$ cat config.mk
export PLATFORM = asap7
export DESIGN_NAME = disp_sync_rx
export DESIGN_NICKNAME = d
export VERILOG_FILES = /design/src/rtl/disp_sync_rx.sv
export SDC_FILE = /design/constraint.sdc
export NUM_CORES = 1
export LEC_CHECK = 0
export ABC_AREA = 0
export ABC_CLOCK_PERIOD_IN_PS = 400
export BUFFER_PORTS_ARGS = -buffer_cell BUFx2_ASAP7_75t_R
export CAP_MARGIN = 20
export CORE_MARGIN = 1.5
export CORE_UTILIZATION = 38
export CORNER = TC
export DETAILED_ROUTE_END_ITERATION = 7
export GPL_TIMING_DRIVEN = 0
export PLACE_DENSITY = 0.58
export SYNTH_ARGS = -nofsm -noshare
export SYNTH_HDL_FRONTEND = slang
export SYNTH_SLANG_ARGS = --single-unit
export TNS_END_PERCENT = 5
$ cat constraint.sdc
# times in ps, capacitances in fF
create_clock -name clk_25MHz -period 400 [get_ports clk_25MHz]
set_clock_uncertainty 15 [all_clocks]
set_input_delay 60 -clock clk_25MHz [delete_from_list [all_inputs] [get_ports clk_25MHz]]
set_output_delay 60 -clock clk_25MHz [all_outputs]
set_load 1 [all_outputs]
$ cat src/rtl/disp_sync_rx.sv
// Sync-side receiver: recovers pixel/line counts from hsync/vsync, measures timing,
// and locks once LOCK_FRAMES consecutive frames match the nominal timing.
module disp_sync_rx #(
  parameter int unsigned H_TOTAL     = 800,
  parameter int unsigned V_TOTAL     = 521,
  parameter int unsigned H_SYNC      = 96,
  parameter int unsigned H_ACT_START = 144,
  parameter int unsigned H_ACT_END   = 784,
  parameter int unsigned V_ACT_START = 31,
  parameter int unsigned V_ACT_END   = 511,
  parameter int unsigned LOCK_FRAMES = 2
) (
  input  logic        clk_25MHz,
  input  logic        rst_n,
  input  logic        hsync_in,
  input  logic        vsync_in,
  output logic [9:0]  hcount,
  output logic [9:0]  vcount,
  output logic [10:0] line_len,
  output logic [10:0] frame_lines,
  output logic        locked,
  output logic        de,
  output logic        sync_err
);

  localparam logic [2:0] StSearch = 3'd0;
  localparam logic [2:0] StCheck  = 3'd1;
  localparam logic [2:0] StLocked = 3'd2;

  localparam logic [10:0] HTot   = 11'(H_TOTAL);
  localparam logic [10:0] VTot   = 11'(V_TOTAL);
  localparam logic [10:0] HSyncW = 11'(H_SYNC);
  localparam logic [9:0]  HActS  = 10'(H_ACT_START);
  localparam logic [9:0]  HActE  = 10'(H_ACT_END);
  localparam logic [9:0]  VActS  = 10'(V_ACT_START);
  localparam logic [9:0]  VActE  = 10'(V_ACT_END);
  localparam logic [3:0]  LockN  = 4'(LOCK_FRAMES);

  // Bit 0/1 synchronize, bit 2 is the history flop for edge detection.
  logic [2:0]  hs_sync_q, hs_sync_d, vs_sync_q, vs_sync_d;
  logic [9:0]  hcount_q, hcount_d, vcount_q, vcount_d;
  logic [10:0] line_len_q, line_len_d, frame_lines_q, frame_lines_d;
  logic [10:0] hs_cnt_q, hs_cnt_d, hs_width_q, hs_width_d;
  logic [2:0]  state_q, state_d;
  logic [3:0]  good_cnt_q, good_cnt_d;
  logic        frame_bad_q, frame_bad_d;
  logic        seen_q, seen_d;
  logic        sync_err_q, sync_err_d;

  logic        hs_r, hs_f, vs_r;
  logic [10:0] hlen_new, vlen_new;
  logic        h_sat, v_sat, line_bad, frame_ok;

  assign hs_r     = hs_sync_q[1] & ~hs_sync_q[2];
  assign hs_f     = ~hs_sync_q[1] & hs_sync_q[2];
  assign vs_r     = vs_sync_q[1] & ~vs_sync_q[2];
  assign hlen_new = {1'b0, hcount_q} + 11'd1;
  assign vlen_new = {1'b0, vcount_q} + 11'd1;
  // Counters reaching saturation means the corresponding sync has gone missing.
  assign h_sat    = ~hs_r & (hcount_q == 10'h3fe);
  assign v_sat    = ~vs_r & hs_r & (vcount_q == 10'h3fe);
  assign line_bad = (hs_r & seen_q & ((hlen_new != HTot) | (hs_width_q != HSyncW))) | h_sat;
  assign frame_ok = (vlen_new == VTot) & ~frame_bad_q & ~line_bad;

  always_comb begin
    hs_sync_d     = {hs_sync_q[1:0], hsync_in};
    vs_sync_d     = {vs_sync_q[1:0], vsync_in};
    hcount_d      = hcount_q;
    line_len_d    = line_len_q;
    vcount_d      = vcount_q;
    frame_lines_d = frame_lines_q;

    if (hs_r) begin
      line_len_d = hlen_new;
      hcount_d   = '0;
    end else if (hcount_q != 10'h3ff) begin
      hcount_d = hcount_q + 10'd1;
    end

    if (vs_r) begin
      frame_lines_d = vlen_new;
      vcount_d      = '0;
    end else if (hs_r && (vcount_q != 10'h3ff)) begin
      vcount_d = vcount_q + 10'd1;
    end

    if (hs_r) begin
      hs_cnt_d = 11'd1;
    end else if (hs_sync_q[1] && (hs_cnt_q != 11'h7ff)) begin
      hs_cnt_d = hs_cnt_q + 11'd1;
    end else begin
      hs_cnt_d = hs_cnt_q;
    end
    hs_width_d = hs_f ? hs_cnt_q : hs_width_q;
  end

  always_comb begin
    state_d     = state_q;
    good_cnt_d  = good_cnt_q;
    frame_bad_d = frame_bad_q;
    sync_err_d  = 1'b0;
    seen_d      = seen_q | hs_r;
    case (state_q)
      StSearch: begin
        if (vs_r) begin
          state_d     = StCheck;
          good_cnt_d  = '0;
          frame_bad_d = 1'b0;
          // An hsync coincident with the entering vsync starts the first measured line.
          seen_d      = hs_r;
        end
      end
      StCheck: begin
        if (vs_r) begin
          frame_bad_d = 1'b0;
          if (!frame_ok) begin
            good_cnt_d = '0;
          end else if ((good_cnt_q + 4'd1) >= LockN) begin
            good_cnt_d = LockN;
            state_d    = StLocked;
          end else begin
            good_cnt_d = good_cnt_q + 4'd1;
          end
        end else if (line_bad) begin
          frame_bad_d = 1'b1;
        end
      end
      StLocked: begin
        if (line_bad || v_sat || (vs_r && (vlen_new != VTot))) begin
          state_d    = StSearch;
          sync_err_d = 1'b1;
        end
      end
      default: state_d = StSearch;
    endcase
  end

  always_ff @(posedge clk_25MHz or negedge rst_n) begin
    if (!rst_n) begin
      hs_sync_q     <= '0;
      vs_sync_q     <= '0;
      hcount_q      <= '0;
      vcount_q      <= '0;
      line_len_q    <= '0;
      frame_lines_q <= '0;
      hs_cnt_q      <= '0;
      hs_width_q    <= '0;
      state_q       <= StSearch;
      good_cnt_q    <= '0;
      frame_bad_q   <= 1'b0;
      seen_q        <= 1'b0;
      sync_err_q    <= 1'b0;
    end else begin
      hs_sync_q     <= hs_sync_d;
      vs_sync_q     <= vs_sync_d;
      hcount_q      <= hcount_d;
      vcount_q      <= vcount_d;
      line_len_q    <= line_len_d;
      frame_lines_q <= frame_lines_d;
      hs_cnt_q      <= hs_cnt_d;
      hs_width_q    <= hs_width_d;
      state_q       <= state_d;
      good_cnt_q    <= good_cnt_d;
      frame_bad_q   <= frame_bad_d;
      seen_q        <= seen_d;
      sync_err_q    <= sync_err_d;
    end
  end

  assign hcount      = hcount_q;
  assign vcount      = vcount_q;
  assign line_len    = line_len_q;
  assign frame_lines = frame_lines_q;
  assign locked      = (state_q == StLocked);
  assign sync_err    = sync_err_q;
  assign de          = locked & (hcount_q >= HActS) & (hcount_q < HActE) &
                       (vcount_q >= VActS) & (vcount_q < VActE);

endmodule

==> results_dict.tcl <==
set metrics [dict create \
    critical_path.top_delay_family "simple AND/OR/NAND/NOR gates" \
    cp_max_fo 9 \
    fin_nets 527 \
    grt_max_degree 30 \
    yosysWarnings 1 \
    hold_viol 0 \
    synth_area_leaders "DFFASRHQNx1, AO21x1, INVx1" \
    period_share 0.9703 \
    relSlewSlack 0.6372 \
    wl_m3_um 550 \
    vias_per_cell 6.372 \
    grt_overflow 0 \
    grt_pass1_wl_mm 1.806 \
    hpwlAfterDp_um 839.7 \
    crit_chain "BUFx2 > OR5x1 > AND4x1 > NAND2x1 > AND4x1 > BUFx2" \
    drcViolationCount 0 \
    critPathBufInv 2 \
    cp-startpoint "vcount[0]$_DFFE_PN0P_" \
    ios 49 \
    cts_buffers 9 \
    wl_per_cell_um 1.815 \
    gp_congestion 0.5506 \
    slew_viol_final 0 \
    syn_inst 377 \
    p_per_area_nw_per_um2 6627 \
    netlist.area_leader.share 0.5219 \
    reg2reg_depth 8 \
    io_buffers 48 \
    grtUsageTotal 0.06091 \
    critPathMaxStageDelay_ps 61 \
    hp-class "input pin to async pin" \
    core_area_um2 143.7 \
    htree_levels 3 \
    worst_pin_slew_ps 116.1 \
    routed_wl_mm 1.118 \
    ys_seq_area_frac 0.5219 \
    cp_slowest_cell "OR5x1" \
    hold_slack_ps 8.557 \
    die_w_um 15.13 \
    clock_latency_ps 64 \
    status "completed" \
    crit-reg2reg-launch "vcount[0]$_DFFE_PN0P_" \
    pre_cts_slack_ps 40.53 \
    path_class "flop to primary output" \
    topRoutingLayerUsed "M5" \
    drt-m2-wl_um 465 \
    endpoint_kind "primary output" \
    ant_nets 0 \
    worst_setup_path_start_kind "flop" \
    yosys_most_used_dff "DFFASRHQNx1" \
    syn2layout_area_growth_pct 22.42 \
    final.fill_count 793 \
    cp.required_ps 325 \
    yosys_register_bits 77 \
    synth_common_cells "DFFASRHQNx1, INVx1, AO21x1" \
    drive_gt1_frac 0.2955 \
    critPathArrivalTime_ps 313 \
    cp.depth 6 \
    endpoint "de" \
    fin_ws_ps 11.87 \
    dr.pass1.iters 4 \
    setup_viol_count_final 0 \
    cts-root-buf "BUFx4" \
    yosys.area.top_type "DFFASRHQNx1" \
    yosys.cell_types.count 27 \
    initial_utilization 0.3892 \
    final_area_um2 68.47 \
    period_needed_ps 388.1 \
    yosys.cell_count.top_type "DFFASRHQNx1" \
    ctsLongestPathBuffers 2 \
    cts.sinks 77 \
    final.setup.tns_ps 0 \
    worstReg2RegEnd "state_q[1]$_DFFE_PN0P_" \
    timing.fmax_mhz 2576 \
    placed_area_um2 65.96 \
    drt_iter0_drc 91 \
    cts_tree "done" \
    num_rows 44 \
    grt_pass1_vias 3648 \
    avgSynthCellArea_um2 0.1484 \
    async_flop_share 1.000 \
    ir_worst_vdd_mv 2.051 \
    synth.cell_area_um2 55.93 \
    m4WireLength_um 69 \
    rsz0062_at_grt "false" \
    die_h_um 15.13 \
    dr_total_vias 3925 \
    regToRegSetupSlack_ps 31 \
    leakage_nw 49.79 \
    cap_violations 0 \
    cts.clk_slew.worst_paths_ps 24 \
    die-area_um2 228.9 \
    antenna_cells 0 \
]
-- cell families after synthesis --
group                  after synthesis  synth area share
other                                1         0.0007821
AND/OR/NAND/NOR                    125            0.2078
AO/OA/AOI/OAI                       88            0.1637
XOR/XNOR                            15           0.04301
buffers and inverters               71           0.06283
flip-flops                          77            0.5219
-- power by group --
part	internal, W	switching, W	total [W]	leakage (nW)
sequential	0.000183	0.0000160	0.000199	12.2
clock	0.0000749	0.0000796	0.000154	2.20
combinational	0.0000482	0.0000516	0.0000999	35.4
total	0.000307	0.000147	0.000454	49.8
-- registers in the layout (all words and copies together), names as in the netlist --
name	count
frame_bad_q	1
state_q	2
vs_sync_q	3
line_len	11
vcount	10
hs_width_q	11
hcount	10
good_cnt_q	2
seen_q	1
frame_lines	11
hs_cnt_q	11
hs_sync_q	3
sync_err	1
-- worst min-delay path by stage --
stage / start / end / cells after the start
after global placement: hs_sync_q[0]$_DFF_PN0_ / hs_sync_q[1]$_DFF_PN0_ / 1
after detailed placement: hs_sync_q[0]$_DFF_PN0_ / hs_sync_q[1]$_DFF_PN0_ / 1
after CTS: rst_n / frame_lines[1]$_DFFE_PN0P_ / 2
after global routing: hsync_in / hs_sync_q[0]$_DFF_PN0_ / 3
after floorplan: rst_n / frame_bad_q$_DFFE_PN0P_ / 0
final: rst_n / frame_lines[1]$_DFFE_PN0P_ / 2
-- final cells by class --
class | count | area [um2] | area share
well taps | 88 | 2.566 | 0.03748
clock buffers | 14 | 1.618 | 0.02364
plain buffers | 14 | 1.021 | 0.01491
flip-flops and latches | 77 | 29.19 | 0.4263
repair buffers | 59 | 4.855 | 0.07091
inverters | 57 | 2.493 | 0.03641
tie cells | 77 | 3.368 | 0.04919
multi-input cells | 228 | 23.18 | 0.3386
clock inverters | 2 | 0.1750 | 0.002555
-- what timing repair did --
| item | in CTS | in global routing |
|---|---|---|
| setup buffers | 0 | 4 |
| resized for setup | 0 | 0 |
| setup endpoints to repair | 0 | 1 |
| hold buffers | 5 | 0 |
| hold endpoints to repair | 25 | 0 |
-- cells in the final DEF (no fill, tap or decap) --
| master | n |
|---|---|
| BUFx3 | 4 |
| OAI22x1 | 4 |
| NAND2x1 | 19 |
| AO32x1 | 2 |
| BUFx2 | 69 |
| NOR2x1 | 10 |
| AND3x1 | 20 |
| AND4x1 | 11 |
| BUFx10 | 1 |
| AO21x1 | 35 |
| XOR2x2 | 3 |
| NOR3x1 | 1 |
| BUFx4 | 9 |
| OAI21x1 | 12 |
| INVx3 | 1 |
| BUFx8 | 2 |
| BUFx16f | 2 |
| XNOR2x2 | 12 |
| OA22x2 | 1 |
| OA21x2 | 16 |
| OR2x2 | 5 |
| OR2x4 | 1 |
| OR3x1 | 19 |
| DFFASRHQNx1 | 77 |
| TIEHIx1 | 77 |
| OR4x1 | 7 |
| INVx5 | 1 |
| AND2x2 | 21 |
| AND5x1 | 2 |
| OA211x2 | 6 |
| AOI21x1 | 12 |
| OR5x1 | 7 |
| INVx1 | 57 |
| AND4x2 | 2 |
-- through the flow --
| stage | utilization | total power [W] | cells |
|---|---|---|---|
| global placement | 0.4545 | 0.0003008 | 589 |
| detailed placement | 0.4590 | 0.0003035 | 591 |
| CTS | 0.4740 | 0.0004580 | 612 |
| finish | 0.4765 | 0.0004538 | 616 |
| floorplan | - | 0.0002726 | 453 |
| global route | 0.4765 | 0.0004708 | 616 |
-- routing by layer --
metal / vias to the layer above / GRT usage
M1: 1487 / -
M2: 2210 / 0.1388
M3: 187 / 0.1217
M4: 41 / 0.01587
M5: 0 / 0.02003
M6: 0 / 0
M7: - / 0
No activity file was read; power rests on OpenSTA's default activity.
